Note: the PDK is modified. The flow below ran on IHP SG13G2 with a modified .lib file, in which the cells' delays, pin capacitances and power were randomly rescaled. The results are therefore not those of the original IHP SG13G2. The other PDK files (.lef, .gds, wire RC) are unchanged.

### config.mk
export PLATFORM = ihp-sg13g2
export DESIGN_NAME = trap_ctrl
export DESIGN_NICKNAME = d
export VERILOG_FILES = /design/src/rtl/trap_causes.sv /design/src/rtl/trap_irq_sync.sv /design/src/rtl/trap_ctrl.sv
export SDC_FILE = /design/constraint.sdc
export NUM_CORES = 1
export LEC_CHECK = 0
export ABC_AREA = 1
export BUFFER_PORTS_ARGS = -buffer_cell sg13g2_buf_1
export CAP_MARGIN = 25
export CORE_ASPECT_RATIO = 1.4
export CORE_UTILIZATION = 46
export CTS_CLUSTER_SIZE = 4
export DETAILED_ROUTE_END_ITERATION = 7
export LIB_FILES = /design/modified/sg13g2_stdcell_typ_1p20V_25C.lib
export PLACE_DENSITY = 0.79
export SLEW_MARGIN = 40
export SYNTH_ARGS = -nofsm -noshare
export SYNTH_HDL_FRONTEND = slang
export SYNTH_SLANG_ARGS = --single-unit
### constraint.sdc
create_clock -name clk -period 1.4 [get_ports clk]
set_input_delay 0.21 -clock clk [delete_from_list [all_inputs] [get_ports clk]]
set_output_delay 0.21 -clock clk [all_outputs]
set_load 0.005 [all_outputs]
### src/rtl/trap_causes.sv
// Shared trap encodings: exception and interrupt codes, pending-bit mask,
// CSR write selects and trap-controller FSM states.
package trap_causes;

  localparam int unsigned CAUSE_W = 4;

  typedef enum logic [CAUSE_W-1:0] {
    EXC_INSTR_MISALIGNED = 4'd0,
    EXC_INSTR_ACCESS     = 4'd1,
    EXC_ILLEGAL_INSTR    = 4'd2,
    EXC_BREAKPOINT       = 4'd3,
    EXC_LOAD_MISALIGNED  = 4'd4,
    EXC_LOAD_ACCESS      = 4'd5,
    EXC_STORE_MISALIGNED = 4'd6,
    EXC_STORE_ACCESS     = 4'd7,
    EXC_ECALL_U          = 4'd8,
    EXC_ECALL_S          = 4'd9,
    EXC_ECALL_M          = 4'd11,
    EXC_INSTR_PAGE       = 4'd12,
    EXC_LOAD_PAGE        = 4'd13,
    EXC_STORE_PAGE       = 4'd15
  } exceptions;

  localparam logic [CAUSE_W-1:0] IRQ_CODE_MSI = 4'd3;
  localparam logic [CAUSE_W-1:0] IRQ_CODE_MTI = 4'd7;
  localparam logic [CAUSE_W-1:0] IRQ_CODE_MEI = 4'd11;

  localparam int unsigned MIP_MSIP = 3;
  localparam int unsigned MIP_MTIP = 7;
  localparam int unsigned MIP_MEIP = 11;
  localparam logic [11:0] MIP_MASK = 12'h888;

  typedef enum logic [1:0] {
    CSR_MSTATUS = 2'd0,
    CSR_MEPC    = 2'd1,
    CSR_MCAUSE  = 2'd2,
    CSR_MTVAL   = 2'd3
  } csr_sel_e;

  typedef enum logic {
    IDLE     = 1'b0,
    REDIRECT = 1'b1
  } trap_state_e;

  // Fixed interrupt priority MEI > MSI > MTI; caller guarantees one is pending.
  function automatic logic [CAUSE_W-1:0] irq_select(input logic mei, input logic msi);
    if (mei) begin
      return IRQ_CODE_MEI;
    end else if (msi) begin
      return IRQ_CODE_MSI;
    end
    return IRQ_CODE_MTI;
  endfunction

endpackage

### src/rtl/trap_irq_sync.sv
// Multi-flop synchroniser chain for a bundle of asynchronous interrupt lines.
module trap_irq_sync #(
  parameter int unsigned IRQ_SYNC_STAGES = 2,
  parameter int unsigned WIDTH           = 3
) (
  input  logic             clk,
  input  logic             rst,
  input  logic [WIDTH-1:0] irq_async,
  output logic [WIDTH-1:0] irq_sync
);

  logic [WIDTH-1:0] stage_q [IRQ_SYNC_STAGES];

  always_ff @(posedge clk) begin
    if (rst) begin
      for (int unsigned i = 0; i < IRQ_SYNC_STAGES; i++) begin
        stage_q[i] <= '0;
      end
    end else begin
      stage_q[0] <= irq_async;
      for (int unsigned i = 1; i < IRQ_SYNC_STAGES; i++) begin
        stage_q[i] <= stage_q[i-1];
      end
    end
  end

  assign irq_sync = stage_q[IRQ_SYNC_STAGES-1];

endmodule

### src/rtl/trap_ctrl.sv
// M-mode trap controller: exceptions, interrupts, mret and CSR writes feed a
// registered fetch redirect. Define TRAP_VECTORED_EN for vectored interrupt entry.
module trap_ctrl
  import trap_causes::*;
#(
  parameter int unsigned XLEN            = 64,
  parameter int unsigned ALEN            = 64,
  parameter int unsigned ILEN            = 32,
  parameter int unsigned IRQ_SYNC_STAGES = 2
) (
  input  logic            clk,
  input  logic            rst,
  input  logic            exec_trap_valid,
  input  logic [3:0]      exec_trap_cause,
  input  logic [ALEN-1:0] exec_trap_instr_addr,
  input  logic [ALEN-1:0] exec_branch_target,
  input  logic [ALEN-1:0] exec_mem_fault_addr,
  input  logic [ILEN-1:0] exec_trap_instr,
  input  logic            exec_instr_valid,
  input  logic [ALEN-1:0] exec_next_pc,
  input  logic            exec_mret,
  input  logic            irq_m_ext,
  input  logic            irq_m_timer,
  input  logic            irq_m_soft,
  input  logic [XLEN-1:0] mtvec,
  input  logic [XLEN-1:0] mie,
  input  logic            csr_wr_en,
  input  logic [1:0]      csr_wr_sel,
  input  logic [XLEN-1:0] csr_wr_data,
  output logic            redirect_valid,
  output logic [ALEN-1:0] redirect_target,
  input  logic            redirect_ready,
  output logic            trap_busy,
  output logic [XLEN-1:0] mepc,
  output logic [XLEN-1:0] mcause,
  output logic [XLEN-1:0] mtval,
  output logic            mstatus_mie,
  output logic            mstatus_mpie,
  output logic [XLEN-1:0] mip
);

  trap_state_e     state_q, state_d;
  logic            valid_d;
  logic [ALEN-1:0] target_d;
  logic [XLEN-1:0] mepc_d, mcause_d, mtval_d;
  logic            mie_d, mpie_d;

  logic [2:0]      irq_sync;
  logic [XLEN-1:0] irq_pend;
  logic            irq_take;
  logic [3:0]      irq_code;
  logic [ALEN-1:0] trap_base;
  logic [ALEN-1:0] irq_target;
  logic [XLEN-1:0] exc_mtval;

  trap_irq_sync #(
    .IRQ_SYNC_STAGES(IRQ_SYNC_STAGES),
    .WIDTH          (3)
  ) u_irq_sync (
    .clk      (clk),
    .rst      (rst),
    .irq_async({irq_m_ext, irq_m_timer, irq_m_soft}),
    .irq_sync (irq_sync)
  );

  // mip comes straight from the last synchroniser stage.
  always_comb begin
    mip           = '0;
    mip[MIP_MEIP] = irq_sync[2];
    mip[MIP_MTIP] = irq_sync[1];
    mip[MIP_MSIP] = irq_sync[0];
  end

  assign irq_pend  = mip & mie & XLEN'(MIP_MASK);
  assign irq_take  = mstatus_mie && exec_instr_valid && (|irq_pend);
  assign irq_code  = irq_select(irq_pend[MIP_MEIP], irq_pend[MIP_MSIP]);
  assign trap_base = ALEN'({mtvec[XLEN-1:2], 2'b00});

`ifdef TRAP_VECTORED_EN
  assign irq_target = (mtvec[1:0] == 2'b01) ? trap_base + ALEN'({irq_code, 2'b00}) : trap_base;
`else
  logic unused_mtvec_mode;
  assign unused_mtvec_mode = ^mtvec[1:0];
  assign irq_target        = trap_base;
`endif

  always_comb begin
    exc_mtval = '0;
    case (exec_trap_cause)
      EXC_INSTR_MISALIGNED:              exc_mtval = XLEN'(exec_branch_target);
      EXC_INSTR_ACCESS, EXC_INSTR_PAGE:  exc_mtval = XLEN'(exec_trap_instr_addr);
      EXC_ILLEGAL_INSTR:                 exc_mtval = XLEN'(exec_trap_instr);
      EXC_LOAD_MISALIGNED, EXC_LOAD_ACCESS, EXC_STORE_MISALIGNED,
      EXC_STORE_ACCESS, EXC_LOAD_PAGE, EXC_STORE_PAGE:
                                         exc_mtval = XLEN'(exec_mem_fault_addr);
      default:                           exc_mtval = '0;
    endcase
  end

  // Next-state: events only arbitrated in IDLE; REDIRECT waits for the handshake.
  always_comb begin
    state_d  = state_q;
    valid_d  = redirect_valid;
    target_d = redirect_target;
    mepc_d   = mepc;
    mcause_d = mcause;
    mtval_d  = mtval;
    mie_d    = mstatus_mie;
    mpie_d   = mstatus_mpie;
    case (state_q)
      IDLE: begin
        if (exec_trap_valid) begin
          state_d  = REDIRECT;
          valid_d  = 1'b1;
          target_d = trap_base;
          mepc_d   = XLEN'(exec_trap_instr_addr);
          mcause_d = {1'b0, (XLEN-1)'(exec_trap_cause)};
          mtval_d  = exc_mtval;
          mpie_d   = mstatus_mie;
          mie_d    = 1'b0;
        end else if (exec_mret) begin
          state_d  = REDIRECT;
          valid_d  = 1'b1;
          target_d = ALEN'(mepc);
          mie_d    = mstatus_mpie;
          mpie_d   = 1'b1;
        end else if (irq_take) begin
          state_d  = REDIRECT;
          valid_d  = 1'b1;
          target_d = irq_target;
          mepc_d   = XLEN'(exec_next_pc);
          mcause_d = {1'b1, (XLEN-1)'(irq_code)};
          mtval_d  = '0;
          mpie_d   = mstatus_mie;
          mie_d    = 1'b0;
        end else if (csr_wr_en) begin
          case (csr_sel_e'(csr_wr_sel))
            CSR_MSTATUS: begin
              mie_d  = csr_wr_data[3];
              mpie_d = csr_wr_data[7];
            end
            CSR_MEPC:    mepc_d   = {csr_wr_data[XLEN-1:2], 2'b00};
            CSR_MCAUSE:  mcause_d = csr_wr_data;
            CSR_MTVAL:   mtval_d  = csr_wr_data;
            default:     mtval_d  = mtval;
          endcase
        end
      end
      REDIRECT: begin
        if (redirect_ready) begin
          state_d = IDLE;
          valid_d = 1'b0;
        end
      end
      default: begin
        state_d = IDLE;
        valid_d = 1'b0;
      end
    endcase
  end

  always_ff @(posedge clk) begin
    if (rst) begin
      state_q         <= IDLE;
      redirect_valid  <= 1'b0;
      redirect_target <= '0;
      mepc            <= '0;
      mcause          <= '0;
      mtval           <= '0;
      mstatus_mie     <= 1'b0;
      mstatus_mpie    <= 1'b0;
    end else begin
      state_q         <= state_d;
      redirect_valid  <= valid_d;
      redirect_target <= target_d;
      mepc            <= mepc_d;
      mcause          <= mcause_d;
      mtval           <= mtval_d;
      mstatus_mie     <= mie_d;
      mstatus_mpie    <= mpie_d;
    end
  end

  assign trap_busy = (state_q == REDIRECT);

endmodule

### ihp-sg13g2_excerpts/config.mk
# Some lines of ihp-sg13g2/config.mk
# A value set with ?= is a default, which the design's own settings replace.
export DONT_USE_CELLS += \
sg13g2_lgcp_1 \
sg13g2_sighold \
sg13g2_slgcp_1 \
sg13g2_dfrbp_2
export CORE_MARGIN ?= 17.5
export PLACE_DENSITY ?= 0.65
export MIN_ROUTING_LAYER    ?= Metal2
export MAX_ROUTING_LAYER    ?= Metal5
### ihp-sg13g2_excerpts/tech.lef
# Some lines of ihp-sg13g2/lef/sg13g2_tech.lef
LAYER Metal2
  TYPE ROUTING ;
  DIRECTION VERTICAL ;
  PITCH 0.48 ;
  WIDTH 0.20 ;
END Metal2
LAYER Metal3
  TYPE ROUTING ;
  DIRECTION HORIZONTAL ;
  PITCH 0.42 ;
  WIDTH 0.20 ;
END Metal3
LAYER Metal4
  TYPE ROUTING ;
  DIRECTION VERTICAL ;
  PITCH 0.48 ;
  WIDTH 0.20 ;
END Metal4
LAYER Metal5
  TYPE ROUTING ;
  DIRECTION HORIZONTAL ;
  PITCH 0.42 ;
  WIDTH 0.20 ;
END Metal5
# Some lines of ihp-sg13g2/lef/sg13g2_stdcell.lef
SITE CoreSite
  CLASS CORE ;
  SIZE 0.48 BY 3.78 ;
END CoreSite
### ihp-sg13g2_excerpts/setRC.tcl
# Some lines of ihp-sg13g2/setRC.tcl
# Resistance in kohm and capacitance in pF, per um of wire. Final timing uses extracted values instead.
set_layer_rc -layer Metal2 -resistance 2.53519E-03 -capacitance 1.69121E-04
set_layer_rc -layer Metal3 -resistance 1.54329E-03 -capacitance 1.82832E-04
set_layer_rc -layer Metal4 -resistance 6.31424E-04 -capacitance 1.66454E-04
set_layer_rc -layer Metal5 -resistance 6.84051E-04 -capacitance 8.57431E-05
set_wire_rc -signal -resistance 2.07259E-03 -capacitance 1.73072E-04
set_wire_rc -clock -resistance 2.48603E-03 -capacitance 1.44812E-04
### ihp-sg13g2_excerpts/modified/cells.lib
/* Modified .lib (not the original IHP SG13G2 values) */
/* An excerpt, not the whole library; the values are the modified ones that the flow read. It holds,
   for a selection of cell families, the type with the most total area after synthesis of the first
   run. Some cells of the worst setup path after layout of the first run are included. Delay tables
   are given for some arcs of that path, cut to the rows and columns near its slews and loads.
   Further tables are examples, with their first few index points only. Other cells, attributes and
   tables are omitted. */
/* /design/modified/sg13g2_stdcell_typ_1p20V_25C.lib (modified) */
library (sg13g2_stdcell_typ_1p20V_25C) {
  delay_model : table_lookup;
  capacitive_load_unit (1,pf);
  leakage_power_unit : "1pW";
  time_unit : "1ns";
  voltage_unit : "1V";
  input_threshold_pct_fall : 50;
  input_threshold_pct_rise : 50;
  nom_voltage : 1.2;
  output_threshold_pct_fall : 50;
  output_threshold_pct_rise : 50;
  slew_lower_threshold_pct_fall : 20;
  slew_lower_threshold_pct_rise : 20;
  slew_upper_threshold_pct_fall : 80;
  slew_upper_threshold_pct_rise : 80;
  power_lut_template (POWER_7x7ds1) {
    variable_1 : input_transition_time;
    variable_2 : total_output_net_capacitance;
  }
  lu_table_template (TIMING_DELAY_7x7ds1) {
    variable_1 : input_net_transition;
    variable_2 : total_output_net_capacitance;
  }
  power_lut_template (passive_POWER_7x1ds1) {
    variable_1 : input_transition_time;
  }
  cell (sg13g2_a21oi_1) {
    area : 9.072;
    pin (Y) {
      direction : "output";
      function : "!((A1*A2)+B1)";
      timing () {
        related_pin : "A2";
        timing_sense : negative_unate;
        timing_type : combinational;
        cell_rise (TIMING_DELAY_7x7ds1) {
          index_1 ("0.0966, 0.174");
          index_2 ("0.001, 0.0234");
          values ( \
            "0.091437, 0.241601", \
            "0.11015, 0.272224" \
          );
        }
      }
    }
    pin (A1) {
      direction : "input";
      capacitance : 0.00355643;
      rise_capacitance : 0.00352339;
      fall_capacitance : 0.00358947;
    }
    pin (A2) {
      direction : "input";
      capacitance : 0.0035984;
      rise_capacitance : 0.00365307;
      fall_capacitance : 0.00354373;
    }
    pin (B1) {
      direction : "input";
      capacitance : 0.00339638;
      rise_capacitance : 0.00347958;
      fall_capacitance : 0.00331319;
    }
  }
  cell (sg13g2_a21oi_2) {
    area : 14.5152;
    cell_leakage_power : 309.077;
    pin (Y) {
      direction : "output";
      function : "!((A1*A2)+B1)";
      internal_power () {
        related_pin : "B1";
        rise_power (POWER_7x7ds1) {
          index_1 ("0.0186, 0.0966");
          index_2 ("0.001, 0.0468");
          values ( \
            "0.00466025, 0.00573237", \
            "0.00464585, 0.00526864" \
          );
        }
      }
    }
    pin (A1) {
      direction : "input";
      capacitance : 0.00685939;
      rise_capacitance : 0.00679457;
      fall_capacitance : 0.00692419;
    }
    pin (A2) {
      direction : "input";
      capacitance : 0.00717473;
      rise_capacitance : 0.0072822;
      fall_capacitance : 0.00706726;
    }
    pin (B1) {
      direction : "input";
      capacitance : 0.00665533;
      rise_capacitance : 0.00682235;
      fall_capacitance : 0.0064883;
    }
  }
  cell (sg13g2_buf_16) {
    area : 45.36;
    cell_leakage_power : 1994.96;
    pin (X) {
      direction : "output";
      function : "A";
    }
    pin (A) {
      direction : "input";
      capacitance : 0.0138104;
      rise_capacitance : 0.014042;
      fall_capacitance : 0.0135788;
    }
  }
  cell (sg13g2_buf_2) {
    area : 9.072;
    pin (X) {
      direction : "output";
      function : "A";
      timing () {
        related_pin : "A";
        timing_sense : positive_unate;
        timing_type : combinational;
        cell_rise (TIMING_DELAY_7x7ds1) {
          index_1 ("0.0186, 0.0966");
          index_2 ("0.001, 0.0468");
          values ( \
            "0.0588717, 0.132512", \
            "0.0981838, 0.172959" \
          );
        }
      }
    }
    pin (A) {
      direction : "input";
      capacitance : 0.0021216;
      rise_capacitance : 0.00215703;
      fall_capacitance : 0.00208617;
    }
  }
  cell (sg13g2_buf_8) {
    area : 23.5872;
    pin (X) {
      direction : "output";
      function : "A";
      timing () {
        related_pin : "A";
        timing_sense : positive_unate;
        timing_type : combinational;
        cell_fall (TIMING_DELAY_7x7ds1) {
          index_1 ("0.0186, 0.0966, 0.174");
          index_2 ("0.001, 0.1872");
          values ( \
            "0.0661928, 0.135013", \
            "0.105208, 0.175299", \
            "0.131184, 0.203547" \
          );
        }
      }
    }
    pin (A) {
      direction : "input";
      capacitance : 0.00693828;
      rise_capacitance : 0.00705417;
      fall_capacitance : 0.0068224;
    }
  }
  cell (sg13g2_dfrbpq_1) {
    area : 48.9888;
    cell_leakage_power : 653.46;
    pin (Q) {
      direction : "output";
      function : "IQ";
      timing () {
        related_pin : "CLK";
        timing_sense : non_unate;
        timing_type : rising_edge;
        cell_rise (TIMING_DELAY_7x7ds1) {
          index_1 ("0.0186, 0.0966, 0.174");
          index_2 ("0.001, 0.0234");
          values ( \
            "0.156312, 0.221556", \
            "0.193883, 0.259702", \
            "0.219552, 0.28525" \
          );
        }
      }
    }
    pin (CLK) {
      direction : "input";
      capacitance : 0.00254811;
      rise_capacitance : 0.0027318;
      fall_capacitance : 0.00233379;
      internal_power () {
        rise_power (passive_POWER_7x1ds1) {
          index_1 ("0.0186, 0.0966");
          values ( \
            "0.00695948, 0.00671611" \
          );
        }
      }
    }
    pin (D) {
      direction : "input";
      capacitance : 0.00130605;
      rise_capacitance : 0.00129677;
      fall_capacitance : 0.00131534;
    }
    pin (RESET_B) {
      direction : "input";
      capacitance : 0.00467973;
      rise_capacitance : 0.00468886;
      fall_capacitance : 0.00467211;
    }
    ff (IQ,IQN) {
      clear : "RESET_B'";
      clocked_on : "CLK";
      next_state : "D";
    }
  }
  cell (sg13g2_inv_1) {
    area : 5.4432;
    cell_leakage_power : 48.5125;
    pin (Y) {
      direction : "output";
      function : "!(A)";
    }
    pin (A) {
      direction : "input";
      capacitance : 0.00341227;
      rise_capacitance : 0.00347385;
      fall_capacitance : 0.00335069;
    }
  }
  cell (sg13g2_inv_8) {
    area : 18.144;
    pin (Y) {
      direction : "output";
      function : "!(A)";
      timing () {
        related_pin : "A";
        timing_sense : negative_unate;
        timing_type : combinational;
        cell_rise (TIMING_DELAY_7x7ds1) {
          index_1 ("0.0186, 0.0966");
          index_2 ("0.001, 0.1872, 0.312");
          values ( \
            "0.0171483, 0.0888593, 0.134484", \
            "0.0315521, 0.133366, 0.180836" \
          );
        }
      }
    }
    pin (A) {
      direction : "input";
      capacitance : 0.0267163;
      rise_capacitance : 0.027194;
      fall_capacitance : 0.0262387;
    }
  }
  cell (sg13g2_mux2_1) {
    area : 18.144;
    cell_leakage_power : 273.436;
    pin (X) {
      direction : "output";
      function : "(!S*A0)+(S*A1)";
      timing () {
        related_pin : "A0";
        timing_sense : positive_unate;
        timing_type : combinational;
        cell_rise (TIMING_DELAY_7x7ds1) {
          index_1 ("0.0186, 0.0966, 0.174");
          index_2 ("0.001, 0.0234, 0.039");
          values ( \
            "0.074652, 0.141382, 0.183326", \
            "0.108209, 0.175254, 0.217289", \
            "0.131045, 0.198933, 0.241104" \
          );
        }
      }
    }
    pin (A0) {
      direction : "input";
      capacitance : 0.00255811;
      rise_capacitance : 0.00259717;
      fall_capacitance : 0.00251903;
    }
    pin (A1) {
      direction : "input";
      capacitance : 0.00265384;
      rise_capacitance : 0.00269275;
      fall_capacitance : 0.00261493;
    }
    pin (S) {
      direction : "input";
      capacitance : 0.00464629;
      rise_capacitance : 0.00468886;
      fall_capacitance : 0.00460371;
    }
  }
  cell (sg13g2_nand2_2) {
    area : 10.8864;
    cell_leakage_power : 266.588;
    pin (Y) {
      direction : "output";
      function : "!(A*B)";
      internal_power () {
        related_pin : "B";
        rise_power (POWER_7x7ds1) {
          index_1 ("0.0186, 0.0966, 0.174");
          index_2 ("0.001, 0.0468");
          values ( \
            "0.00330034, 0.00358562", \
            "0.0030595, 0.00335071", \
            "0.00328911, 0.00328606" \
          );
        }
      }
    }
    pin (A) {
      direction : "input";
      capacitance : 0.00525612;
      rise_capacitance : 0.00534317;
      fall_capacitance : 0.00516909;
    }
    pin (B) {
      direction : "input";
      capacitance : 0.00537034;
      rise_capacitance : 0.00559517;
      fall_capacitance : 0.00514551;
    }
  }
  cell (sg13g2_nand3_1) {
    area : 9.072;
    pin (Y) {
      direction : "output";
      function : "!(A*B*C)";
      timing () {
        related_pin : "A";
        timing_sense : negative_unate;
        timing_type : combinational;
        cell_rise (TIMING_DELAY_7x7ds1) {
          index_1 ("0.0186, 0.0966");
          index_2 ("0.001, 0.0234, 0.039");
          values ( \
            "0.028949, 0.101008, 0.149867", \
            "0.0557024, 0.149576, 0.200007" \
          );
        }
        cell_fall (TIMING_DELAY_7x7ds1) {
          index_1 ("0.0186, 0.0966, 0.174");
          index_2 ("0.001, 0.0234");
          values ( \
            "0.0496404, 0.203675", \
            "0.0784453, 0.245302", \
            "0.0967655, 0.285132" \
          );
        }
      }
    }
    pin (A) {
      direction : "input";
      capacitance : 0.00270698;
      rise_capacitance : 0.0027408;
      fall_capacitance : 0.00267317;
    }
    pin (B) {
      direction : "input";
      capacitance : 0.00282892;
      rise_capacitance : 0.00292802;
      fall_capacitance : 0.00272983;
    }
    pin (C) {
      direction : "input";
      capacitance : 0.00280042;
      rise_capacitance : 0.00291423;
      fall_capacitance : 0.0026866;
    }
  }
  cell (sg13g2_nor2_2) {
    area : 10.8864;
    cell_leakage_power : 134.347;
    pin (Y) {
      direction : "output";
      function : "!(A+B)";
      timing () {
        related_pin : "A";
        timing_sense : negative_unate;
        timing_type : combinational;
        cell_rise (TIMING_DELAY_7x7ds1) {
          index_1 ("0.0186, 0.0966, 0.174");
          index_2 ("0.001, 0.0234, 0.039");
          values ( \
            "0.0661829, 0.178421, 0.254621", \
            "0.105383, 0.229989, 0.307526", \
            "0.125312, 0.270026, 0.352086" \
          );
        }
      }
    }
    pin (A) {
      direction : "input";
      capacitance : 0.00539709;
      rise_capacitance : 0.00535457;
      fall_capacitance : 0.00543961;
    }
    pin (B) {
      direction : "input";
      capacitance : 0.00521202;
      rise_capacitance : 0.00534854;
      fall_capacitance : 0.00507548;
    }
  }
  cell (sg13g2_o21ai_1) {
    area : 9.072;
    cell_leakage_power : 130.439;
    pin (Y) {
      direction : "output";
      function : "!((A1+A2)*B1)";
      timing () {
        related_pin : "A1";
        timing_sense : negative_unate;
        timing_type : combinational;
        cell_rise (TIMING_DELAY_7x7ds1) {
          index_1 ("0.0186, 0.0966");
          index_2 ("0.001, 0.0234");
          values ( \
            "0.0634994, 0.212446", \
            "0.0905809, 0.24323" \
          );
        }
      }
    }
    pin (A1) {
      direction : "input";
      capacitance : 0.00330412;
      rise_capacitance : 0.0033949;
      fall_capacitance : 0.00321334;
    }
    pin (A2) {
      direction : "input";
      capacitance : 0.00327379;
      rise_capacitance : 0.00345699;
      fall_capacitance : 0.00309059;
    }
    pin (B1) {
      direction : "input";
      capacitance : 0.00314544;
      rise_capacitance : 0.00323363;
      fall_capacitance : 0.00305725;
    }
  }
  cell (sg13g2_tiehi) {
    area : 7.2576;
    cell_leakage_power : 77.8086;
    pin (L_HI) {
      direction : "output";
      function : "1";
    }
  }
}
(results with the modified .lib)
== Word-level counts from Yosys, hierarchy flattened ==
Memories as Yosys holds them, arrays and structs flattened.
Cells that the tools add are included.

* Equality and inequality tests: 15
* Bitwise logic cells: 4
* Reductions and logical operators: 20
* Mux-type cells: 49

{| class="wikitable"
|+ Operators with widths
! operator !! number
|-
| 64-bit 2-to-1 mux || 18
|-
| 64-bit one-hot mux with 4 select lines || 1
|-
| 1-bit 2-to-1 mux || 23
|-
| 4-bit by 3-bit == test with 1-bit output, second input constant || 4
|-
| 3-bit nonzero test || 5
|-
| 12-bit bitwise AND || 1
|-
| 4-bit == test, second input constant || 3
|-
| 4-bit 2-to-1 mux || 3
|-
| 4-bit AND reduction || 3
|-
| 4-bit nonzero test || 2
|-
| 3-bit 2-to-1 mux || 2
|-
| 6-bit OR reduction || 1
|-
| 2-bit == test, second input constant || 2
|-
| 4-bit by 1-bit == test with 1-bit output, second input constant || 1
|-
| 4-bit by 2-bit == test with 1-bit output, second input constant || 1
|-
| 4-bit zero test || 1
|-
| 2-bit inequality test, second input constant || 2
|-
| 4-bit inequality test, second input constant || 1
|-
| 1-bit one-hot mux with 2 select lines || 2
|-
| 2-bit AND reduction || 2
|-
| 3-bit AND reduction || 1
|-
| 3-bit OR reduction || 1
|-
| 2-bit by 1-bit == test with 1-bit output, second input constant || 1
|-
| 1-bit logical AND || 2
|-
| 4 further kinds || 5
|}

* Output and inout bits: 324
* Bits of input ports: 496
* Memory bits (writable): 6
* Memories: 1
* Logic and storage cells: 97
* Bits in registers: 260

{| class="wikitable"
|+ Memories
! name !! depth !! bits a word !! read ports !! clocked after memory_dff !! write ports !! line !! source
|-
| u_irq_sync.stage_q || 2 || 3 || 2 || 0 || 2 || trap_irq_sync.sv:12 || <nowiki>logic [WIDTH-1:0] stage_q [IRQ_SYNC_STAGES];</nowiki>
|}

== Logic depth before layout (Yosys ltp) ==
Gate-level depths: netlist of the first run.
An unclocked memory read counts as a cell.

* Word-level depth: 8
* Mapped depth: 15
* Gate-level depth less buffers: 11

== Hierarchy ==
A second synthesis of the first run with hierarchy kept.

* Cells, all modules: 2262
* Area total of the unflattened synthesis: 33602.7 sq um

{| class="wikitable"
|+ By module, submodules not included
! module !! instances !! seq. area each (sq um) !! area an instance (sq um) !! cells an instance
|-
| trap_ctrl || 1 || 12737.1 || 33152.7 || 2239
|-
| trap_irq_sync || 1 || 293.9 || 450.0 || 23
|}

== Least setup slack after synthesis of the first run ==
Ideal clock, no wire load.

* Path kind: input-to-reg
* From: in mie[11]
* To: reg mtval[52]
* Data arrival time: 1191 ps
* Path slack: 78 ps
* Library setup time: 132 ps
* Cell stages on the path: 13
* Path buffers: 6
* Required time: 1268 ps
* Cells stage by stage: nand2_2 -> nand3_1 -> buf_2 -> nand2_2 -> buf_8 -> nand3_1 -> buf_8 -> nand3_1 -> buf_8 -> buf_16 -> buf_8 -> nand2_1 -> a21oi_2

* Cells in the longest elaborated chain, start to end: 6
* Elaborated cells between the ends (all ways): 9
* Those cells by class: 3 x mux; 1 x bitwise; 5 x reduce/logical

{| class="wikitable"
|+ Ends and longest elaborated chain
! what !! line !! source
|-
| start: declaration || trap_ctrl.sv:26 || <nowiki>input logic [XLEN-1:0] mie,</nowiki>
|-
| 12-bit bitwise AND * || trap_ctrl.sv:74 || <nowiki>assign irq_pend = mip & mie & XLEN'(MIP_MASK);</nowiki>
|-
| 3-bit OR reduction * || trap_ctrl.sv:75 || <nowiki>assign irq_take = mstatus_mie && exec_instr_valid && (|irq_pend);</nowiki>
|-
| 1-bit logical AND * || trap_ctrl.sv:75 ||
|-
| 64-bit 2-to-1 mux || trap_ctrl.sv:127 || <nowiki>end else if (irq_take) begin</nowiki>
|-
| 64-bit 2-to-1 mux || trap_ctrl.sv:121 || <nowiki>end else if (exec_mret) begin</nowiki>
|-
| 64-bit 2-to-1 mux || trap_ctrl.sv:112 || <nowiki>if (exec_trap_valid) begin</nowiki>
|-
| end signal: assignment || trap_ctrl.sv:178 || <nowiki>mtval <= mtval_d;</nowiki>
|-
| end: declaration || trap_ctrl.sv:36 || <nowiki>output logic [XLEN-1:0] mtval,</nowiki>
|}

Mark *: on every way between the ends. The rest lies on a longest branch, timed or not. The select of a mux whose other input is x is not followed.
A chain may end at the register's enable or synchronous reset.

== Use of the excerpt's cells after synthesis of the first run ==
{| class="wikitable"
|+ Cells by type
! cell !! number !! total area (sq um)
|-
| dfrbpq_1 || 266 || 13031.0
|-
| nand2_2 || 295 || 3211.5
|-
| nand3_1 || 293 || 2658.1
|-
| a21oi_2 || 114 || 1654.7
|-
| buf_16 || 33 || 1496.9
|-
| inv_1 || 265 || 1442.4
|-
| a21oi_1 || 155 || 1406.2
|-
| mux2_1 || 62 || 1124.9
|-
| buf_8 || 42 || 990.7
|-
| o21ai_1 || 102 || 925.3
|-
| buf_2 || 27 || 244.9
|-
| nor2_2 || 2 || 21.8
|-
| inv_8 || 1 || 18.1
|-
| tiehi || 1 || 7.3
|-
| types not in the excerpt (11) || 603 || 4864.4
|-
| all cells || 2261 || 33098.3
|}

== Slew, load and delay along the final worst setup path of the first run ==
With extracted wires. A load is pins plus wire; the timer also models wire resistance, so a delay can differ from the table's value at that load.

* Path kind: reg-to-reg
* Clock arrival at the launching flip-flop: 0.3162 ns

{| class="wikitable"
|+ Arcs
! cell !! timing arc !! edges !! input wire delay (ns) !! input slew (ns) !! load capacitance (pF) !! arc delay (ns)
|-
| dfrbpq_1 || CLK -> Q || rise -> rise || 0.0000 || 0.0204 || 0.0104 || 0.1845
|-
| nand2_1 || A -> Y || rise -> fall || 0.0001 || 0.0515 || 0.0077 || 0.0794
|-
| nand3_1 || B -> Y || fall -> rise || 0.0001 || 0.0664 || 0.0058 || 0.0700
|-
| buf_2 || A -> X || rise -> rise || 0.0001 || 0.0541 || 0.0237 || 0.1132
|-
| nand2_2 || A -> Y || rise -> fall || 0.0009 || 0.0617 || 0.0252 || 0.1111
|-
| buf_1 || A -> X || fall -> fall || 0.0001 || 0.1016 || 0.0129 || 0.1225
|-
| buf_8 || A -> X || fall -> fall || 0.0003 || 0.0524 || 0.0084 || 0.0858
|-
| nand3_1 || A -> Y || fall -> rise || 0.0001 || 0.0210 || 0.0111 || 0.0625
|-
| nand2_2 || A -> Y || rise -> fall || 0.0001 || 0.0803 || 0.0233 || 0.1141
|-
| buf_8 || A -> X || fall -> fall || 0.0004 || 0.0982 || 0.1039 || 0.1428
|-
| buf_8 || A -> X || fall -> fall || 0.0009 || 0.0585 || 0.0235 || 0.0944
|-
| buf_16 || A -> X || fall -> fall || 0.0007 || 0.0265 || 0.0491 || 0.0790
|-
| inv_8 || A -> Y || fall -> rise || 0.0011 || 0.0262 || 0.0211 || 0.0265
|-
| nand3_1 || A -> Y || rise -> fall || 0.0003 || 0.0203 || 0.0116 || 0.1230
|-
| a21oi_1 || A2 -> Y || fall -> rise || 0.0002 || 0.1357 || 0.0050 || 0.1287
|}

* Data arrival time: 1.8592 ns
* Required time: 1.5780 ns
* Path slack: -0.2812 ns

(results with the modified .lib)
==> impl_metrics.csv, run 1 <==
group,metric,value,unit
power,clockPowerShare,0.496,
drt,drtIter0Drc,2178,
drt,drc,0,
global_routing,grtUsageTotal,0.159,
place,postPlaceCellArea,0.0407,mm^2
critical_path,critical-path-max-stage-delay,0.18,ns
sta,fmax,595,MHz
power,pwr-share-comb,0.174,
drt,wl,129000,um
critical_path,required,1.58,ns
clocking,clock-sinks,266,
drt,wl_per_cell,34.7,um
floorplanning,die-area,0.0922,mm^2
clocking,cts-root-buf,"buf_16",
clocking,cts_max_level,4,
layout,fin_area,0.0495,mm^2
flow_run,cap_viol_max_count,0,
clocking,clk_pin_slew_worst_paths,0.02,ns
global_routing,first_global_vias,19800,
critical_path,worst-setup-path-type,"reg -> reg",
floorplanning,core_area,0.0709,mm^2
sta,rsz0062_at_grt,"yes",
global_routing,grt_max_degree,17,
place,post-place-ws,-0.404,ns
sta,drv_fanout,1,
global_routing,antenna_found_initial,0,
synth,synth_warnings,1,
worst_hold_path,hold_path_class,"in -> reg",
power,pwr-share-seq,0.331,
worst_hold_path,hp-start,"irq_m_timer",
power,powerDensity,434,mW/mm^2
place,gp_congestion,0.666,
critical_path,crit_path_max_fanout,6,
drt,ant_nets,0,
clocking,cts_tree,"done",
layout,antenna_cells,0,
critical_path,worstPathCellList,"nand2_1 -> nand3_1 -> buf_2 -> nand2_2 -> buf_1 -> buf_8 -> nand3_1 -> nand2_2 -> buf_8 -> buf_8 -> buf_16 -> inv_8 -> nand3_1 -> a21oi_1",
synth,ys_ff_latch,266,
sta,fin_crit,1.68,ns
layout,area_delta_synth_final,49.6,%
power,p_sw_frac,0.265,
outcome,outcome,"finished, violations left",
sta,tightest_slew,0.314,ns
synth,ys.flop_type,"dfrbpq_1",
sta,worst_slack,-0.281,ns
sta,hold_slack,0.0767,ns
layout,layout_common_cells,"1,002 x buf_1, 335 x nand2_2, 293 x nand3_1, 270 x nand2_1, 266 x tiehi",
synth,netlist_area,0.0331,mm^2
drt,via_per_inst,5.94,
synth,synth_cell_type_count,25,
sta,finalSetupViolations,258,
layout,drive_gt1_frac,0.240,
floorplanning,start_util,0.467,
clocking,clockBufferDepth,3,
synth,seq_area_frac_synth,0.394,
place,portBuffers,695,
drt,num_vias,22000,
floorplanning,io_pins,820,
floorplanning,die_y,352,um
synth,synth_cells,2261,
sta,slew_violations,0,
power,p_leak,2490,nW
power,internal-power,0.0158,W
drt,first_pass_iters,5,
sta,fin_worst_skew,0.0122,ns
global_routing,grt-ovfl-total,0,
power,p_sw,0.00570,W
critical_path,critPathArrivalTime,1.86,ns
layout,fin_nets,4190,
floorplanning,num_tap_cells,0,
critical_path,worst_setup_path_start_kind,"flop",
synth,avgSynthCellArea,14.6,um^2
sta,hold_viol,0,
global_routing,grt_pass1_wl,161000,um
critical_path,end_kind,"flop",
sta,post-route-period-util,1.20,
layout,layout_commonest_cell,"buf_1",
critical_path,startpoint,"u_irq_sync.stage_q[0][4]$_SDFF_PP0_",
critical_path,rrSetupSlack,-0.28,ns
place,hpwl,94200,um
clocking,clock_latency,0.32,ns
power,vdd_drop_max,19.0,mV
sta,slew_headroom,0.875,
layout,fillCellCount,3076,
sta,finalSetupTns,-31.60,ns
critical_path,crit_slowest_cell,"dfrbpq_1",
critical_path,reg2reg_from,"u_irq_sync.stage_q[0][4]$_SDFF_PP0_",
floorplanning,rows,83,
floorplanning,die_w,262,um
clocking,cts_made_buffers,84,
outcome,violations,"fanout limit, setup timing",
-- registers in the layout, indices dropped and copies added (netlist names) --
| register | flops |
|---|---|
| mcause | 64 |
| mepc | 64 |
| mtval | 64 |
| redirect_target | 64 |
| u_irq_sync.stage_q | 6 |
| mstatus_mie | 1 |
| mstatus_mpie | 1 |
| redirect_valid | 1 |
| trap_busy | 1 |
-- stage by stage --
stage                     power, W   util  std cells
after floorplan            0.00888      -       2586
after global placement     0.00980  0.574       3554
after detailed placement   0.00985  0.574       3554
after CTS                   0.0205  0.650       3669
after global routing        0.0221  0.698       3706
final                       0.0215  0.698       3706
-- power by group through the flow --
stage | sequential [W] | clock [W] | combinational (W)
CTS | 0.00708 | 0.0105 | 0.00293
global route | 0.00713 | 0.0110 | 0.00399
global placement | 0.00710 | 0 | 0.00269
floorplan | 0.00707 | 0 | 0.00181
detailed placement | 0.00712 | 0 | 0.00273
finish | 0.00711 | 0.0106 | 0.00373
-- what timing repair did --
item / 4_1_cts / 5_1_grt
gates resized for setup: 145 / 333
setup buffers: 17 / 43
endpoints found under the hold margin: 1 / 0
pin swaps: 15 / 63
endpoints found under the setup margin: 258 / 258
hold buffers: 1 / 0
-- critical path: cells and delay by family, from the launching register on --
family / cells / cell delay, ns
buf+inv: 7 / 0.66
simple gates: 6 / 0.55
flops: 1 / 0.18
compound gates: 1 / 0.13
-- synth_stat cells, types with 27 or more instances --
library cell	instances	area, um^2
a21oi_1	155	1410
nand4_1	65	708
buf_2	27	245
o21ai_1	102	925
nand2b_1	67	608
buf_1	133	965
a21oi_2	114	1650
mux2_1	62	1120
dfrbpq_1	266	13000
nand3_1	293	2660
inv_1	265	1440
buf_8	42	991
nand2_2	295	3210
buf_16	33	1500
nand2_1	310	2250
-- logic make-up (layout without fill, tap and decap cells) --
logic type	count (synthesis)	count (layout)	synth area share
simple gates	1038	1038	0.288
other cells	2	327	0.000439
flops	266	266	0.394
buf+inv	522	1642	0.164
compound gates	371	371	0.120
mux	62	62	0.0340
-- layer usage --
layer / wire length [um] / vias up / global-route usage
Metal1: - / 10000 / -
Metal2: 56900 / 10100 / 0.369
Metal3: 56300 / 1743 / 0.264
Metal4: 14300 / 125 / 0.0159
Metal5: 1040 / - / 0.000560
-- layout make-up --
| class | instances | area, um^2 | share of cell area |
|---|---|---|---|
| clock buffers | 97 | 4400 | 0.0888 |
| tie cells | 327 | 2370 | 0.0479 |
| flip-flops and latches | 266 | 13000 | 0.263 |
| repair buffers | 1271 | 13000 | 0.263 |
| inverters | 273 | 1570 | 0.0318 |
| clock inverters | 1 | 7.26 | 0.000147 |
| multi-input cells | 1471 | 15100 | 0.305 |
-- path summary, 6_finish.rpt --
| path | end | cells after the start |
|---|---|---|
| setup / recovery | redirect_target[1]$_SDFFE_PP0P_ | 14 |
| hold / removal | u_irq_sync.stage_q[0][1]$_SDFF_PP0_ | 3 |
| setup reg to reg | redirect_target[1]$_SDFFE_PP0P_ | 14 |
| hold reg to reg | u_irq_sync.stage_q[0][3]$_SDFF_PP0_ | 2 |
No activity file was read; power rests on OpenSTA's default activity.
==> inputs of run 2 (changes only) <==
--- a/config.mk
+++ b/config.mk
@@ -7,7 +7,6 @@
 export LEC_CHECK = 0
 export ABC_AREA = 1
 export BUFFER_PORTS_ARGS = -buffer_cell sg13g2_buf_1
-export CAP_MARGIN = 25
 export CORE_ASPECT_RATIO = 1.4
 export CORE_UTILIZATION = 46
 export CTS_CLUSTER_SIZE = 4
==> constraint.sdc (replaced) <==
create_clock -name clk -period 1.5 [get_ports clk]
set_input_delay 0.225 -clock clk [delete_from_list [all_inputs] [get_ports clk]]
set_output_delay 0.225 -clock clk [all_outputs]
set_load 0.005 [all_outputs]
(results with the modified .lib)
==> impl_metrics.csv, run 2 (synthesis results as in run 1) <==
group,metric,value,unit
drt,via_per_inst,5.68,
global_routing,grtUsageTotal,0.158,
power,pwr-share-comb,0.163,
worst_hold_path,hold_path_class,"in -> reg",
critical_path,end_kind,"flop",
clocking,cts_made_buffers,84,
drt,drtIter0Drc,2017,
floorplanning,die_y,352,um
outcome,violations,"fanout limit, setup timing",
place,post-place-ws,-0.344,ns
layout,fin_nets,4171,
sta,finalSetupViolations,32,
clocking,clk_pin_slew_worst_paths,0.02,ns
power,p_sw,0.00507,W
critical_path,critPathArrivalTime,1.73,ns
layout,fillCellCount,3303,
layout,fin_area,0.0483,mm^2
floorplanning,die_w,262,um
clocking,hold_buffers,0,
layout,layout_commonest_cell,"buf_1",
place,gp_congestion,0.661,
drt,metal4_length,11500,um
sta,slew_headroom,0.881,
power,p_sw_frac,0.258,
layout,layout_common_cells,"1,009 x buf_1, 314 x nand2_2, 293 x nand3_1, 291 x nand2_1, 266 x tiehi",
drt,num_vias,20900,
sta,fin_worst_skew,0.00721,ns
place,hpwl,93900,um
floorplanning,die-area,0.0922,mm^2
global_routing,grt-ovfl-total,0,
flow_run,cap_viol_max_count,0,
sta,fmax,646,MHz
sta,fin_crit,1.55,ns
sta,slew_violations,0,
power,internal-power,0.0146,W
floorplanning,rows,83,
floorplanning,io_pins,820,
drt,first_pass_iters,5,
drt,drc,0,
floorplanning,start_util,0.467,
power,clockPowerShare,0.500,
critical_path,worst_setup_path_start_kind,"flop",
place,postPlaceCellArea,0.0406,mm^2
sta,drv_fanout,1,
critical_path,worst-setup-path-type,"reg -> reg",
critical_path,required,1.68,ns
layout,area_delta_synth_final,45.9,%
clocking,clock_latency,0.31,ns
power,pwr-share-seq,0.337,
drt,ant_nets,0,
layout,drive_gt1_frac,0.222,
outcome,outcome,"finished, violations left",
drt,wl_per_cell,32.4,um
drt,wl_metal2,52800,um
sta,finalSetupTns,-0.489,ns
global_routing,grt_pass1_wl,160000,um
sta,rsz0062_at_grt,"yes",
sta,tightest_slew,0.298,ns
global_routing,grt_max_degree,17,
power,p_leak,2510,nW
clocking,clockBufferDepth,3,
sta,worst_slack,-0.0481,ns
clocking,cts-root-buf,"buf_16",
drt,wl_metal3,54500,um
clocking,cts_tree,"done",
clocking,clock-sinks,266,
sta,hold_viol,0,
layout,antenna_cells,0,
place,portBuffers,695,
drt,wl,119000,um
power,powerDensity,407,mW/mm^2
clocking,cts_max_level,4,
power,vdd_drop_max,9.36,mV
global_routing,first_global_vias,19800,
global_routing,antenna_found_initial,0,
critical_path,crit_path_max_fanout,6,
floorplanning,core_area,0.0709,mm^2
sta,hold_slack,0.0729,ns
sta,post-route-period-util,1.03,
floorplanning,num_tap_cells,0,
-- run 2: cell types whose count changed in the layout (fill, tap and decap cells not counted), sizes merged --
| cell | delta |
|---|---|
| buf | -18 |
| dlygate4sd3 | -1 |
-- run 2: worst paths after layout --
check | start | endpoint | slack, ns | cells past startpoint
hold / removal | irq_m_timer | u_irq_sync.stage_q[0][1]$_SDFF_PP0_ | 0.07 | 3
setup reg to reg | u_irq_sync.stage_q[0][3]$_SDFF_PP0_ | mtval[62]$_SDFFE_PP0P_ | -0.05 | 13
hold reg to reg | u_irq_sync.stage_q[0][1]$_SDFF_PP0_ | u_irq_sync.stage_q[0][4]$_SDFF_PP0_ | 0.26 | 2
setup / recovery | u_irq_sync.stage_q[0][3]$_SDFF_PP0_ | mtval[62]$_SDFFE_PP0P_ | -0.05 | 13
-- run 2: power by group through the flow --
stage               Combinational [W]  Clock [W]  Sequential, W
floorplan                     0.00169          0        0.00660
global placement              0.00251          0        0.00664
detailed placement            0.00254          0        0.00665
CTS                           0.00277    0.00983        0.00661
global route                  0.00346     0.0102        0.00665
finish                        0.00320    0.00983        0.00662
-- run 2: layout make-up --
| cell class | count | area [um^2] | area share |
|---|---|---|---|
| inverters | 273 | 1570 | 0.0325 |
| multi-input cells | 1471 | 14900 | 0.308 |
| clock buffers | 97 | 4400 | 0.0911 |
| clock inverters | 1 | 7.26 | 0.000150 |
| tie cells | 327 | 2370 | 0.0491 |
| flip-flops and latches | 266 | 13000 | 0.270 |
| repair buffers | 1252 | 12000 | 0.249 |
-- run 2: through the flow --
step	power (W)	cells	util
CTS	0.0192	3667	0.654
finish	0.0197	3687	0.681
global route	0.0203	3687	0.681
floorplan	0.00829	2586	-
detailed placement	0.00919	3541	0.572
global placement	0.00914	3539	0.572
-- run 2: metal layers --
metal,vias to the layer above,global-route usage,share of wire
Metal1,10000,-,-
Metal2,9443,0.367,0.44
Metal3,1435,0.264,0.46
Metal4,64,0.0125,0.096
Metal5,-,0.000486,0.0049
-- run 2: repair_timing --
action / in CTS / in global routing
setup endpoints to repair: 258 / 257
setup buffers: 30 / 22
gates resized for setup: 186 / 191
pin swaps: 28 / 33
-- run 2: critical path, stage by stage (launching register included) --
cell and delay (ns):
dfrbpq_2 0.20, nand2_2 0.04, nand3_1 0.08, buf_2 0.11
nand2_2 0.07, buf_8 0.09, nand3_1 0.11, nand3_1 0.08
buf_2 0.14, buf_16 0.11, buf_2 0.09, buf_8 0.09
nand2_1 0.10, a21oi_2 0.10
==> inputs of run 3 (changes only) <==
--- a/config.mk
+++ b/config.mk
@@ -5,14 +5,13 @@
 export SDC_FILE = /design/constraint.sdc
 export NUM_CORES = 1
 export LEC_CHECK = 0
-export ABC_AREA = 1
 export BUFFER_PORTS_ARGS = -buffer_cell sg13g2_buf_1
 export CORE_ASPECT_RATIO = 1.4
 export CORE_UTILIZATION = 46
 export CTS_CLUSTER_SIZE = 4
 export DETAILED_ROUTE_END_ITERATION = 7
 export LIB_FILES = /design/modified/sg13g2_stdcell_typ_1p20V_25C.lib
-export PLACE_DENSITY = 0.79
+export PLACE_DENSITY = 0.8
 export SLEW_MARGIN = 40
 export SYNTH_ARGS = -nofsm -noshare
 export SYNTH_HDL_FRONTEND = slang
(results with the modified .lib)
==> impl_metrics.csv, run 3 <==
group,metric,value,unit
outcome,outcome,"finished, violations left",
outcome,violations,"fanout limit, setup timing",
power,p_sw,0.00509,W
drt,drc,0,
synth,synth_cell_type_count,33,
power,vdd_drop_max,15.0,mV
synth,synth_comb_area_leader,"compound AO/OA/AOI/OAI gates",
drt,ant_nets,0,
power,powerDensity,434,mW/mm^2
critical_path,rr_worst_depth,9,
synth,seq_area_frac_synth,0.421,
global_routing,first_global_vias,20100,
floorplanning,start_util,0.468,
place,hpwl,94200,um
sta,tightest_slew,0.319,ns
layout,drive_gt1_frac,0.126,
global_routing,grtUsageTotal,0.169,
synth,synth_top_area_cell,"dfrbpq_1",
flow_run,cap_viol_max_count,0,
power,internal-power,0.0145,W
sta,slew_headroom,0.873,
sta,slew_violations,0,
place,dp.cells,3292,
drt,wl,119000,um
clocking,cts_made_buffers,84,
critical_path,end_kind,"flop",
critical_path,critPathBufInv,4,
critical_path,rrSetupSlack,-0.07,ns
synth,synth_warnings,1,
power,clockPowerShare,0.506,
floorplanning,die_y,342,um
synth,synthSimpleGateAreaFrac,0.184,
place,portBuffers,695,
layout,area_delta_synth_final,45.9,%
synth,yosysTopAreaCellShare,0.421,
floorplanning,die-area,0.0870,mm^2
layout,stdcell_count,3412,
critical_path,critPathArrivalTime,1.75,ns
sta,worst_slack,-0.0655,ns
sta,fin_worst_skew,0.0121,ns
clocking,cts_max_level,4,
worst_hold_path,hold_path_class,"in -> reg",
synth,yosys-top-cells-area,"dfrbpq_1 42%, o21ai_1 7.7%, a21oi_1 5.9%, a221oi_1 4.5%, mux2_1 3.9%",
synth,synthXorXnorAreaFrac,0,
global_routing,antenna_found_initial,1,
sta,finalSetupTns,-0.780,ns
critical_path,worst-setup-path-type,"reg -> reg",
sta,fin_crit,1.57,ns
worst_hold_path,hold_depth,2,
synth,yosysMostFrequentCell,"dfrbpq_1",
critical_path,required,1.69,ns
critical_path,crit_family,"compound AO/OA/AOI/OAI gates",
clocking,clockBufferDepth,3,
floorplanning,rows,80,
floorplanning,core_area,0.0662,mm^2
critical_path,regToRegEndpoint,"mepc[26]$_SDFFE_PP0P_",
power,p_sw_frac,0.259,
global_routing,grt_pass1_wl,164000,um
sta,rsz0062_at_grt,"yes",
worst_hold_path,hp-start,"irq_m_timer",
synth,muxShareOfSynthArea,0.0392,
drt,wl_per_cell,34.8,um
sta,finalSetupViolations,28,
power,p_leak,2270,nW
clocking,hold_buffers,0,
sta,drv_fanout,1,
drt,via_per_inst,6.20,
synth,ys.flop_type,"dfrbpq_1",
clocking,cts_tree,"done",
clocking,clock-sinks,266,
global_routing,grt_max_degree,17,
power,pwr-share-comb,0.153,
drt,first_pass_iters,5,
critical_path,worstPathCellList,"a22oi_1 -> a21o_2 -> buf_2 -> buf_8 -> buf_16 -> buf_1 -> a221oi_1 -> nor3_2 -> a21o_1",
layout,layout_commonest_cell,"buf_1",
layout,layout_common_cells,"969 x buf_1, 266 x tiehi, 264 x o21ai_1, 263 x dfrbpq_1, 194 x a21oi_1",
floorplanning,num_tap_cells,0,
layout,fillCellCount,2968,
power,pwr-share-seq,0.341,
sta,post-route-period-util,1.04,
critical_path,reg2reg_from,"u_irq_sync.stage_q[0][5]$_SDFF_PP0_",
floorplanning,die_w,254,um
critical_path,crit_path_max_fanout,7,
layout,fin_nets,3895,
synth,synth_cells,2069,
global_routing,grt-ovfl-total,0,
synth,avgSynthCellArea,15.0,um^2
critical_path,crit_slowest_cell,"a21o_2",
synth,netlist_area,0.0310,mm^2
synth,ys_ff_latch,266,
clocking,cts-root-buf,"buf_16",
sta,hold_viol,0,
worst_hold_path,min_to,"u_irq_sync.stage_q[0][1]$_SDFF_PP0_",
sta,fmax,639,MHz
clocking,clk_pin_slew_worst_paths,0.02,ns
synth,synth_compound_gate_area_share,0.221,
drt,drtIter0Drc,2350,
drt,num_vias,21200,
place,gp_congestion,0.643,
floorplanning,io_pins,820,
clocking,clock_latency,0.32,ns
critical_path,critical-path-max-stage-delay,0.22,ns
synth,synth_common_cells,"266 x dfrbpq_1, 264 x o21ai_1, 201 x a21oi_1",
critical_path,worst_setup_path_start_kind,"flop",
## run 3: cells by family (layout without fill, tap and decap cells)
group                  after synthesis  count (layout)
and+or+nand+nor                    625             625
DFF                                266             266
muxes                               67              67
buffers and inverters              445            1462
AOI/OAI and AO/OA                  664             664
other                                2             328
## run 3: how the worst max path moves through the flow
stage                                              from                     end  slack, ns  depth (start not counted)
detailed placement                   exec_trap_cause[0]  mtval[18]$_SDFFE_PP0P_      -0.52                          9
floorplan                                        mie[3]   mepc[22]$_SDFFE_PP0P_       0.09                         10
finish              u_irq_sync.stage_q[0][5]$_SDFF_PP0_   mepc[26]$_SDFFE_PP0P_      -0.07                          9
CTS                 u_irq_sync.stage_q[0][3]$_SDFF_PP0_   mepc[26]$_SDFFE_PP0P_      -0.02                          8
global placement                     exec_trap_cause[1]  mtval[18]$_SDFFE_PP0P_      -0.53                          8
global route        u_irq_sync.stage_q[0][5]$_SDFF_PP0_   mepc[24]$_SDFFE_PP0P_      -0.11                          9
## run 3: cell type report
cell class | count | area (um^2) | area share
Antenna cell | 1 | 5.44 | 0.000120
Clock buffer | 97 | 4400 | 0.0973
Clock inverter | 1 | 7.26 | 0.000161
Inverter | 163 | 887 | 0.0196
Multi-Input combinational cell | 1356 | 14200 | 0.313
Sequential cell | 266 | 13000 | 0.288
Tie cell | 327 | 2370 | 0.0525
Timing Repair Buffer | 1201 | 10300 | 0.229
## run 3: what timing repair did
| item | in CTS | in global routing |
|---|---|---|
| pin swaps | 29 | 61 |
| setup buffers | 2 | 19 |
| endpoints found under the setup margin | 219 | 204 |
| resized for setup | 83 | 181 |
## run 3: layer usage
layer | routed length (um) | up-vias | share of wire | track usage
Metal1 | - | 9705 | - | -
Metal2 | 55500 | 9913 | 0.47 | 0.413
Metal3 | 51300 | 1523 | 0.43 | 0.260
Metal4 | 11700 | 20 | 0.099 | 0.0183
Metal5 | 94 | - | 0.00079 | 0
## run 3: metrics by stage
step / hold WS, ns / setup WS (ns) / utilization / cell area, um^2 / power, W
after floorplan: 0.284 / 0.0931 / - / 33300 / 0.00817
after global placement: 0.282 / -0.528 / 0.588 / 38900 / 0.00920
after detailed placement: 0.285 / -0.518 / 0.588 / 38900 / 0.00929
after CTS: 0.0723 / -0.0177 / 0.660 / 43700 / 0.0192
after global routing: 0.0732 / -0.109 / 0.683 / 45200 / 0.0202
final: 0.119 / -0.0655 / 0.683 / 45200 / 0.0196
## run 3: power groups by stage
| stage | combinational, W | sequential [W] | clock, W |
|---|---|---|---|
| CTS | 0.00267 | 0.00669 | 0.00985 |
| global placement | 0.00250 | 0.00670 | 0 |
| floorplan | 0.00149 | 0.00668 | 0 |
| finish | 0.00300 | 0.00670 | 0.00992 |
| global route | 0.00325 | 0.00673 | 0.0102 |
| detailed placement | 0.00257 | 0.00672 | 0 |
